### src/rtl/tile_wr_addr_gen_pkg.sv
// Shared accelerator definitions: tile FSM state encoding and default tile geometry.
package tile_wr_addr_gen_pkg;

  typedef enum logic [0:0] {
    ST_IDLE = 1'b0,
    ST_RUN  = 1'b1
  } tile_state_e;

  localparam int unsigned DEF_N0 = 32'd4;
  localparam int unsigned DEF_N1 = 32'd2;
  localparam int unsigned DEF_N2 = 32'd2;
  localparam int unsigned DEF_S1 = 32'd8;
  localparam int unsigned DEF_S2 = 32'd32;

  // Number of beats that make up one complete tile.
  function automatic int unsigned tile_beats(input int unsigned n0, input int unsigned n1,
                                             input int unsigned n2);
    return n0 * n1 * n2;
  endfunction

endpackage

### src/rtl/tile_wr_addr_gen_idx_cnt.sv
// Three-level nested tile index counter (columns, rows, planes) advanced one beat per step.
module tile_idx_cnt
  import tile_wr_addr_gen_pkg::*;
#(
  parameter int unsigned CW = 16,
  parameter int unsigned N0 = DEF_N0,
  parameter int unsigned N1 = DEF_N1,
  parameter int unsigned N2 = DEF_N2
) (
  input  logic          clk,
  input  logic          rst,
  input  logic          step,
  input  logic          clear,
  output logic [CW-1:0] cnt0,
  output logic [CW-1:0] cnt1,
  output logic [CW-1:0] cnt2,
  output logic          wrap0,
  output logic          wrap1,
  output logic          wrap2,
  output logic          last
);

  localparam logic [CW-1:0] MAX0 = CW'(N0 - 32'd1);
  localparam logic [CW-1:0] MAX1 = CW'(N1 - 32'd1);
  localparam logic [CW-1:0] MAX2 = CW'(N2 - 32'd1);
  localparam logic [CW-1:0] ONE  = CW'(32'd1);

  logic [CW-1:0] cnt0_q, cnt1_q, cnt2_q;
  logic [CW-1:0] cnt0_d, cnt1_d, cnt2_d;

  // Each wrap flag says that level sits at its terminal index.
  assign wrap0 = (cnt0_q == MAX0);
  assign wrap1 = (cnt1_q == MAX1);
  assign wrap2 = (cnt2_q == MAX2);
  assign last  = wrap0 && wrap1 && wrap2;
  assign cnt0  = cnt0_q;
  assign cnt1  = cnt1_q;
  assign cnt2  = cnt2_q;

  // Next-index computation with carry from inner to outer level.
  always_comb begin
    cnt0_d = cnt0_q;
    cnt1_d = cnt1_q;
    cnt2_d = cnt2_q;
    if (clear) begin
      cnt0_d = '0;
      cnt1_d = '0;
      cnt2_d = '0;
    end else if (step) begin
      if (wrap0) begin
        cnt0_d = '0;
        if (wrap1) begin
          cnt1_d = '0;
          if (wrap2) begin
            cnt2_d = '0;
          end else begin
            cnt2_d = cnt2_q + ONE;
          end
        end else begin
          cnt1_d = cnt1_q + ONE;
        end
      end else begin
        cnt0_d = cnt0_q + ONE;
      end
    end else begin
      cnt0_d = cnt0_q;
    end
  end

  // Counter state registers.
  always_ff @(posedge clk) begin
    if (rst) begin
      cnt0_q <= '0;
      cnt1_q <= '0;
      cnt2_q <= '0;
    end else begin
      cnt0_q <= cnt0_d;
      cnt1_q <= cnt1_d;
      cnt2_q <= cnt2_d;
    end
  end

endmodule

### src/rtl/tile_wr_addr_gen.sv
// Tile write address generator: turns a stream of data beats into memory writes laid
// out as N2 planes of N1 rows of N0 columns starting at a latched base address.
module tile_wr_addr_gen
  import tile_wr_addr_gen_pkg::*;
#(
  parameter int unsigned CW = 16,
  parameter int unsigned AW = 16,
  parameter int unsigned DW = 32,
  parameter int unsigned N0 = DEF_N0,
  parameter int unsigned N1 = DEF_N1,
  parameter int unsigned N2 = DEF_N2,
  parameter int unsigned S1 = DEF_S1,
  parameter int unsigned S2 = DEF_S2
) (
  input  logic          clk,
  input  logic          rst,
  input  logic          start,
  input  logic [AW-1:0] base_addr,
  input  logic          in_valid,
  input  logic [DW-1:0] in_data,
  output logic          in_ready,
  output logic          wr_ena,
  output logic [AW-1:0] wr_addr,
  output logic [DW-1:0] wr_data,
  output logic          busy,
  output logic          done
);

  localparam logic [AW-1:0] S1_A = AW'(S1);
  localparam logic [AW-1:0] S2_A = AW'(S2);

  tile_state_e   state_q;
  logic [AW-1:0] plane_base_q, plane_base_d;
  logic [AW-1:0] row_base_q, row_base_d;
  logic [AW-1:0] wr_addr_q;
  logic [DW-1:0] wr_data_q;
  logic          wr_ena_q, done_q, busy_q;

  logic          start_acc_s, accept_s;
  logic [CW-1:0] cnt0_s, cnt1_s, cnt2_s;
  logic          wrap0_s, wrap1_s, wrap2_s, last_s;
  logic          cnt_hi_unused;

  assign start_acc_s   = (state_q == ST_IDLE) && start;
  assign accept_s      = (state_q == ST_RUN) && in_valid;
  assign cnt_hi_unused = ^{cnt1_s, cnt2_s, wrap2_s};

  tile_idx_cnt #(
    .CW(CW),
    .N0(N0),
    .N1(N1),
    .N2(N2)
  ) u_idx_cnt (
    .clk  (clk),
    .rst  (rst),
    .step (accept_s),
    .clear(start_acc_s),
    .cnt0 (cnt0_s),
    .cnt1 (cnt1_s),
    .cnt2 (cnt2_s),
    .wrap0(wrap0_s),
    .wrap1(wrap1_s),
    .wrap2(wrap2_s),
    .last (last_s)
  );

  // Row/plane base bookkeeping: strides are added when a row or plane completes.
  always_comb begin
    plane_base_d = plane_base_q;
    row_base_d   = row_base_q;
    if (start_acc_s) begin
      plane_base_d = base_addr;
      row_base_d   = base_addr;
    end else if (accept_s && wrap0_s) begin
      if (wrap1_s) begin
        plane_base_d = plane_base_q + S2_A;
        row_base_d   = plane_base_q + S2_A;
      end else begin
        row_base_d   = row_base_q + S1_A;
      end
    end else begin
      row_base_d = row_base_q;
    end
  end

  // Tile FSM together with the registered write port and status outputs.
  always_ff @(posedge clk) begin
    if (rst) begin
      state_q      <= ST_IDLE;
      plane_base_q <= '0;
      row_base_q   <= '0;
      wr_addr_q    <= '0;
      wr_data_q    <= '0;
      wr_ena_q     <= 1'b0;
      done_q       <= 1'b0;
      busy_q       <= 1'b0;
    end else begin
      plane_base_q <= plane_base_d;
      row_base_q   <= row_base_d;
      wr_ena_q     <= accept_s;
      done_q       <= accept_s && last_s;
      // Busy stays up through the cycle that carries done.
      busy_q       <= start_acc_s || (state_q == ST_RUN);
      if (accept_s) begin
        wr_addr_q <= row_base_q + AW'(cnt0_s);
        wr_data_q <= in_data;
      end
      case (state_q)
        ST_IDLE: begin
          if (start) begin
            state_q <= ST_RUN;
          end
        end
        ST_RUN: begin
          if (accept_s && last_s) begin
            state_q <= ST_IDLE;
          end
        end
        default: begin
          state_q <= ST_IDLE;
        end
      endcase
    end
  end

  assign in_ready = (state_q == ST_RUN);
  assign wr_ena   = wr_ena_q;
  assign wr_addr  = wr_addr_q;
  assign wr_data  = wr_data_q;
  assign busy     = busy_q;
  assign done     = done_q;

endmodule

### config.mk
export PLATFORM = asap7
export DESIGN_NAME = tile_wr_addr_gen
export DESIGN_NICKNAME = d
export VERILOG_FILES = /design/src/rtl/tile_wr_addr_gen_pkg.sv /design/src/rtl/tile_wr_addr_gen_idx_cnt.sv /design/src/rtl/tile_wr_addr_gen.sv
export SDC_FILE = /design/constraint.sdc
export NUM_CORES = 1
export LEC_CHECK = 0
export BUFFER_PORTS_ARGS = -buffer_cell BUFx4_ASAP7_75t_R
export CORE_UTILIZATION = 52
export CORNER = WC
export DETAILED_ROUTE_END_ITERATION = 7
export PLACE_DENSITY = 0.74
export SETUP_SLACK_MARGIN = 40.0
export SLEW_MARGIN = 40
export SYNTH_ARGS = -nofsm -noshare
export SYNTH_HDL_FRONTEND = slang
export SYNTH_SLANG_ARGS = --single-unit
### constraint.sdc
# times in ps, capacitances in fF
create_clock -name clk -period 650 [get_ports clk]
set_clock_uncertainty 20 [all_clocks]
set_input_delay 130 -clock clk [delete_from_list [all_inputs] [get_ports clk]]
set_output_delay 130 -clock clk [all_outputs]
set_load 0.5 [all_outputs]
==> metrics, run 1 <==
Hold Vio Cnt, Final=0; overall routed net length=around 2300 um; Iter 0 DRT Violations=198; Die Height=approximately 17 um; grt ovf=0; Max Cap Violations=0; Mean Syn Cell Area=roughly 0.13 um^2; First-pass DRT Iterations=4; CP required=500 ps; Final nets=roughly 1000; ys flop type=DFFHQNx1; FFs w/ async S/R, synth=0; CTS hold repair buffers=0; clock net sink count=between 100 and 150; full die area=284.4 um^2; cell chain of the critical path=BUFx6f > INVx2 > BUFx2 > BUFx4; post-synth top area share=0.3350; critical path type=reg2out; slew of the pin with the lowest slew margin=~180 ps; dpl hpwl=1679 um; CTS Buffer Depth=2; CTS H-tree lvls=4; vias per cell=approximately 7.6; vias in the first global route=7472; placed inst area=between 100 and 150 um^2; synth unique cells=40; setup violators final=0; Post-Syn Area=around 110 um^2; Ports=between 100 and 150; yosys warns=1; Core Rows=54; Max Transition Viols Final=0; clk root buf=BUFx4; peak supply drop=1589 uV; die width=16.87 um; DRC violations left=0; Antenna diodes=0; CTS tree=built; Synth Register Bits=about 130; GRT Util Overall=0.09650; crit path DAT=432 ps; Fillers=about 1100; global-route wire length before repair=approximately 3600 um; min-delay worst type=in2reg; setup bufs post-CTS=0; Post-Synthesis Cells=about 920; ratio of cells with drive above 1 in the final layout=0.4238; commonest non-fill, non-tap cell in the layout=DFFHQNx1; Worst path max stage delay=slightly below 100 ps; Std-Cell Core Area=215.7 um^2; Routed M2 length=roughly 930 um; startpoint types=register; CP endpoint kind=primary output; final antenna-violating net count=0; M4 WL=between 200 and 250 um; Max FO, Critical Path=52; Skew-Pair Late Insertion Delay=between 100 and 150 ps; Post-Syn Nets=a little under 1000; GP Congestion=between 0.5 and 0.6; fin area=between 100 and 150 um^2; register area share after synthesis=0.3350; most frequent cells in the layout=DFFHQNx1, BUFx4, INVx1, OR3x1, OA211x2; IO buf count=between 100 and 150; Tcrit/Tclk final=0.8950; pin count of the biggest net entering global routing=53; Rel. slew slack=0.4289; via count=slightly above 8000; outcome=finished clean; Area growth, synth to finish=12.54%; final setup TNS=0 ps; Leakage=1807 nW; largest area contributor in the netlist=DFFHQNx1; f_max=between 1500 and 2000 MHz; wire per inst=roughly 2.1 um; Critical-path top delay cell=DFFHQNx2; Period minus WS final=slightly below 600 ps; Worst-path clk slew=24 ps; pwr/cell area=3705 nW/um^2; starting density of the core=0.5326; RSZ-0062 raised after global routing=false; M3 wire length=1120 um; ranking of synthesized cells by area=DFFHQNx1, BUFx2, OA211x2; Num CTS Buffers=17
routing by layer:
metal,up-vias,GRT usage,part of all wire
M4,57,0.02355,0.090
M7,-,0,0
M1,3228,-,-
M3,430,0.1957,0.49
M2,4469,0.2281,0.40
M6,0,0,0
M5,0,0.02109,0.020
power by group:
| part | total (W) | internal (W) | leakage (nW) | switching, W |
|---|---|---|---|---|
| Combinational | 0.0000616 | 0.0000344 | 1350 | 0.0000259 |
| Clock | 0.000212 | 0.000123 | 114 | 0.0000887 |
| Sequential | 0.000205 | 0.000199 | 346 | 0.00000567 |
layout make-up:
class / instances / area, um^2 / share of cell area
multi-input cells: 591 / 64.28 / 0.4971
inverters: 76 / 3.368 / 0.02605
repair buffers: 134 / 13.27 / 0.1026
clock buffers: 20 / 4.447 / 0.03439
well taps: 108 / 3.149 / 0.02435
clock inverters: 12 / 2.289 / 0.01770
flip-flops and latches: 132 / 38.51 / 0.2978
Yosys cell counts (6+ instances only):
cell type,instances
AO221x1,11
MAJx2,10
OR4x1,17
OA211x2,60
OR3x1,73
BUFx2,113
INVx1,75
AOI21x1,13
OR5x1,17
AO32x1,10
XNOR2x2,26
OR2x2,25
NAND2x1,54
OA21x2,25
OA22x2,6
OAI21x1,28
XOR2x2,33
AND3x1,48
NOR2x1,21
AND4x1,16
AND2x2,42
DFFHQNx1,132
AO21x1,30
worst paths after layout:
| path | from | end | slack [ps] | cells after the start |
|---|---|---|---|---|
| worst max-delay path | in_ready | in_ready | 68 | 4 |
| worst min-delay path | base_addr[3] | row_base_q[3] | 41 | 3 |
| worst max register to register | u_idx_cnt.cnt0[7] | u_idx_cnt.cnt1[10] | 86 | 6 |
| worst min register to register | u_idx_cnt.cnt2[11] | u_idx_cnt.cnt2[11] | 65 | 1 |
stage by stage:
stage / worst slack, ps / power, W / util / hold slack, ps / instances
floorplan: 86.08 / 0.0002582 / - / 60.57 / 918
global route: 49.79 / 0.0004903 / 0.5994 / 37.01 / 1073
global placement: 42.10 / 0.0002722 / 0.5652 / 64.64 / 1037
detailed placement: 41.69 / 0.0002732 / 0.5680 / 66.37 / 1041
CTS: 49.25 / 0.0004806 / 0.5993 / 39.38 / 1073
finish: 68.25 / 0.0004791 / 0.5994 / 41.28 / 1073
worst max-delay path, delay by kind of cell, from the launching register on:
kind / cells / cell delay [ps]
buf+inv: 4 / 206
flops: 1 / 97
cell families (layout without fill, tap and decap cells):
group,after synthesis,in the layout,share of synthesized area
flip-flops,132,132,0.3350
AND/OR/NAND/NOR,323,323,0.2583
XOR/XNOR,60,60,0.08387
AO/OA/AOI/OAI,197,197,0.2040
adder cells (fa/ha/maj),11,11,0.01320
buffers and inverters,195,242,0.1056
registers in the layout, summed over array words and instances, names as in the netlist:
name,flops
wr_data,32
plane_base_q,16
row_base_q,16
u_idx_cnt.cnt0,16
u_idx_cnt.cnt1,16
u_idx_cnt.cnt2,16
wr_addr,16
busy,1
done,1
in_ready,1
wr_ena,1
what timing repair did:
item / CTS / global route
endpoints found under the setup margin: 1 / 1
pin swaps: 0 / 0
gates resized for setup: 1 / 1
Power figures use the tool's default switching activity.
==> inputs of run 2 (changes only) <==
- SYNTH_HIERARCHICAL: not set -> 1
- SYNTH_MINIMUM_KEEP_SIZE: not set -> 0
==> metrics, run 2 <==
Die Height=16.77 um; Period minus WS final=approximately 580 ps; First-pass DRT Iterations=4; area occupied by multi-input gates=between 60 and 70 um^2; clk root buf=BUFx4; final setup TNS=0 ps; Fillers=about 1100; Ports=104; max reg flops=32; min-delay worst type=in2reg; via count=just over 8000; Critical-path top delay cell=DFFHQNx1; pwr/cell area=~3700 nW/um^2; GRT Util Overall=0.09352; die width=~17 um; RSZ-0062 raised after global routing=false; Storage cell area=38.51 um^2; CP endpoint kind=register; post-cts sizing count=0; Post-Syn Area=~110 um^2; CTS H-tree lvls=4; f_max=approximately 1700 MHz; Hold Vio Cnt, Final=0; Mean Syn Cell Area=roughly 0.12 um^2; Core Rows=between 50 and 60; grt ovf=0; CP required=745 ps; overall routed net length=approximately 2200 um; vias in the first global route=around 7300; Skew-Pair Late Insertion Delay=roughly 130 ps; DRC violations left=0; crit path DAT=680 ps; Max Transition Viols Final=0; Max FO, Critical Path=15; fin cells=~1100; most frequent cells in the layout=DFFHQNx1, INVx1, BUFx4, OR3x1, OA211x2; setup violators final=0; starting density of the core=0.5278; placed insts=1067; Iter 0 DRT Violations=approximately 210; global-route wire length before repair=approximately 3500 um; yosys warns=33; clock net sink count=between 100 and 150; Post-Syn Nets=approximately 1000; final antenna-violating net count=0; Leakage=~1800 nW; Antenna diodes=0; startpoint types=register; vias per cell=7.517; IO buf count=about 100; slew of the pin with the lowest slew margin=165.0 ps; Worst-path clk slew=about 24 ps; Std-Cell Core Area=between 200 and 250 um^2; Num CTS Buffers=17; cell chain of the critical path=AND4x1 > AND5x1 > AND2x2 > INVx2 > AND2x2 > OR2x2 > AO21x1 > AO21x1 > OA211x2; ratio of cells with drive above 1 in the final layout=0.3784; CTS hold repair buffers=0; Tcrit/Tclk final=0.8999; Rel. slew slack=0.4845; commonest non-fill, non-tap cell in the layout=DFFHQNx1; Worst path max stage delay=approximately 100 ps; pin count of the biggest net entering global routing=52; full die area=between 200 and 300 um^2; GP Congestion=approximately 0.58; dpl hpwl=~1600 um; Max Cap Violations=0; setup bufs post-CTS=0; peak supply drop=1424 uV; CTS Buffer Depth=2; wire per inst=1.979 um; critical path type=reg2reg; Area growth, synth to finish=12.41%; outcome=finished clean; Final nets=just over 1000; Post-Synthesis Cells=925; CTS tree=built
[run 2: power breakdown]
| part | switching [W] | internal, W | leakage, nW |
|---|---|---|---|
| Combinational | 0.0000279 | 0.0000337 | 1300 |
| Clock | 0.0000839 | 0.000114 | 106 |
| Sequential | 0.00000462 | 0.000200 | 347 |
[run 2: critical path: cells and delay by family (launching register included)]
family                 cells  cell delay [ps]
AND/OR/NAND/NOR            5              297
buffers and inverters      1               19
flip-flops                 1              101
AO/OA/AOI/OAI              3              134
[run 2: routing by layer]
layer  routed length (um)  GRT usage  up-vias
M7                      0          0        -
M1                      -          -     3274
M3                    995     0.1703      470
M2                    941     0.2437     4473
M6                      0          0        0
M5                     41    0.02031        0
M4                    196    0.02420       44
[run 2: stage by stage]
step                hold WS, ps  setup slack [ps]  utilization  area [um^2]  total power (W)
floorplan                 67.91             33.61            -        113.7        0.0002583
detailed placement        71.94             71.88       0.5685        122.2        0.0002738
global route              25.07             49.73       0.5933        127.5        0.0004776
finish                    29.44             65.09       0.5933        127.5        0.0004659
CTS                       26.35             69.39       0.5933        127.5        0.0004679
global placement          73.89             76.96       0.5658        121.6        0.0002729
[run 2: path summary, 6_finish.rpt]
| check | start | end | slack, ps | depth (start not counted) |
|---|---|---|---|---|
| worst max-delay path | u_idx_cnt/cnt1[8] | plane_base_q[14] | 65 | 9 |
| worst min-delay path | rst | wr_addr[4] | 29 | 2 |
| worst max register to register | u_idx_cnt/cnt1[8] | plane_base_q[14] | 65 | 9 |
| worst min register to register | plane_base_q[15] | plane_base_q[15] | 73 | 1 |
[run 2: cell type report]
cell class / count / area share
Clock buffer: 21 / 0.03327
Clock inverter: 11 / 0.008574
Inverter: 128 / 0.04459
Multi-Input combinational cell: 562 / 0.4823
Sequential cell: 132 / 0.3019
Tap cell: 108 / 0.02469
Timing Repair Buffer: 137 / 0.1046
==> inputs of run 3 (changes only) <==
- CORE_ASPECT_RATIO: not set -> 1.1
==> metrics, run 3 (same netlist as run 2, synthesis figures left out) <==
CTS hold repair buffers=0; CTS H-tree lvls=4; setup bufs post-CTS=0; Std-Cell Core Area=~220 um^2; Skew-Pair Late Insertion Delay=around 120 ps; worst reg2reg startpoint=u_idx_cnt/cnt1[9]; Worst path max stage delay=just over 100 ps; Period minus WS final=583.2 ps; clk root buf=BUFx4; Worst-path clk slew=roughly 23 ps; final antenna-violating net count=0; GRT Util Overall=0.09708; Worst R2R Path Depth=9; Core Rows=57; Critical-path top delay cell=DFFHQNx1; dpl hpwl=1636 um; Max Transition Viols Final=0; buffer and inverter count on the worst path=1; wire per inst=about 2 um; overall routed net length=between 2000 and 2500 um; Rel. slew slack=0.4443; slew of the pin with the lowest slew margin=between 150 and 200 ps; CP required=approximately 740 ps; Reg-to-Reg End=plane_base_q[14]; ratio of cells with drive above 1 in the final layout=0.3771; Final Total Pwr=0.0004963 W; GP Congestion=0.5620; Area growth, synth to finish=13.29%; f_max=~1700 MHz; Iter 0 DRT Violations=~250; First-pass DRT Iterations=4; setup violators final=0; max reg flops=32; min-delay worst type=in2reg; r2r setup slk=roughly 67 ps; Tcrit/Tclk final=0.8972; delay-heaviest family, CP=simple AND/OR/NAND/NOR gates; Antenna diodes=0; peak supply drop=just under 2000 uV; post-cts sizing count=0; CTS tree=built; grt ovf=0; M4 WL=between 150 and 200 um; full die area=roughly 280 um^2; Num CTS Buffers=17; via count=around 8200; die width=~16 um; M3 wire length=1121 um; Hold Vio Cnt, Final=0; Ports=around 100; Max FO, Critical Path=15; IO buf count=103; global-route wire length before repair=3617 um; RSZ-0062 raised after global routing=false; vias in the first global route=7641; vias per cell=7.464; hold path start=rst; DRC violations left=0; pwr/cell area=around 3900 nW/um^2; Final nets=about 1000; cell count of the worst hold path=2; crit path DAT=between 600 and 700 ps; Leakage=1765 nW; commonest non-fill, non-tap cell in the layout=DFFHQNx1; cell chain of the critical path=AND4x1 > AND5x1 > AND2x2 > INVx2 > AND2x2 > OR2x2 > AO21x1 > AO21x1 > OA211x2; Routed M2 length=between 800 and 900 um; final setup TNS=0 ps; CTS Buffer Depth=2; Die Height=17.49 um; CP endpoint kind=register; outcome=finished clean; hold path endpoint=row_base_q[6]; clock net sink count=132; starting density of the core=0.5250; Max Cap Violations=0; startpoint types=register; critical path type=reg2reg; most frequent cells in the layout=DFFHQNx1, INVx1, BUFx4, OR3x1, OA211x2; pin count of the biggest net entering global routing=between 40 and 50
[run 3: cell count changes in the layout (fill, tap and decap cells not counted), moves of 2 or more]
cell / previous run / this run
BUFx24: 1 / 3
INVx3: 3 / 1
BUFx3: 4 / 1
BUFx10: 17 / 19
BUFx6f: 4 / 2
INVx6: 4 / 2
BUFx2: 26 / 28
[run 3: worst max path at each step]
stage | cells after the start | to | start | slack (ps)
2_1_floorplan | 11 | u_idx_cnt/cnt2[1] | in_ready | 34
3_3_place_gp | 9 | u_idx_cnt/cnt1[6] | in_valid | 59
3_5_place_dp | 9 | u_idx_cnt/cnt1[6] | in_valid | 55
4_1_cts | 9 | plane_base_q[14] | u_idx_cnt/cnt1[3] | 68
5_1_grt | 9 | plane_base_q[14] | u_idx_cnt/cnt1[3] | 50
6_report | 9 | plane_base_q[14] | u_idx_cnt/cnt1[9] | 67
[run 3: routing by layer]
metal / share of wire / track usage / vias up
M7: 0 / 0 / -
M6: 0 / 0 / 0
M5: 0.037 / 0.03118 / 0
M4: 0.067 / 0.02036 / 99
M3: 0.50 / 0.2023 / 419
M2: 0.39 / 0.2175 / 4445
M1: - / - / 3270
[run 3: cell type report]
class	instances	area, um^2
Clock buffer	24	5.409
Inverter	128	5.686
Clock inverter	8	1.035
Sequential cell	132	38.51
Multi-Input combinational cell	562	61.51
Tap cell	114	3.324
Fill cell	1131	87.55
Timing Repair Buffer	135	13.05
[run 3: report_power, final]
part	switching, W	internal (W)
sequential	0.00000467	0.000200
clock	0.0000839	0.000144
combinational	0.0000283	0.0000336
[run 3: per-stage QoR]
stage / util / setup slack (ps) / cell area (um^2) / cells / hold slack [ps]
global placement: 0.5636 / 58.65 / 121.8 / 1069 / 70.82
detailed placement: 0.5650 / 54.61 / 122.1 / 1071 / 72.08
CTS: 0.5948 / 68.44 / 128.5 / 1103 / 35.22
finish: 0.5948 / 66.84 / 128.5 / 1103 / 39.20
global route: 0.5948 / 49.53 / 128.5 / 1103 / 35.00
floorplan: - / 33.61 / 113.7 / 925 / 67.91
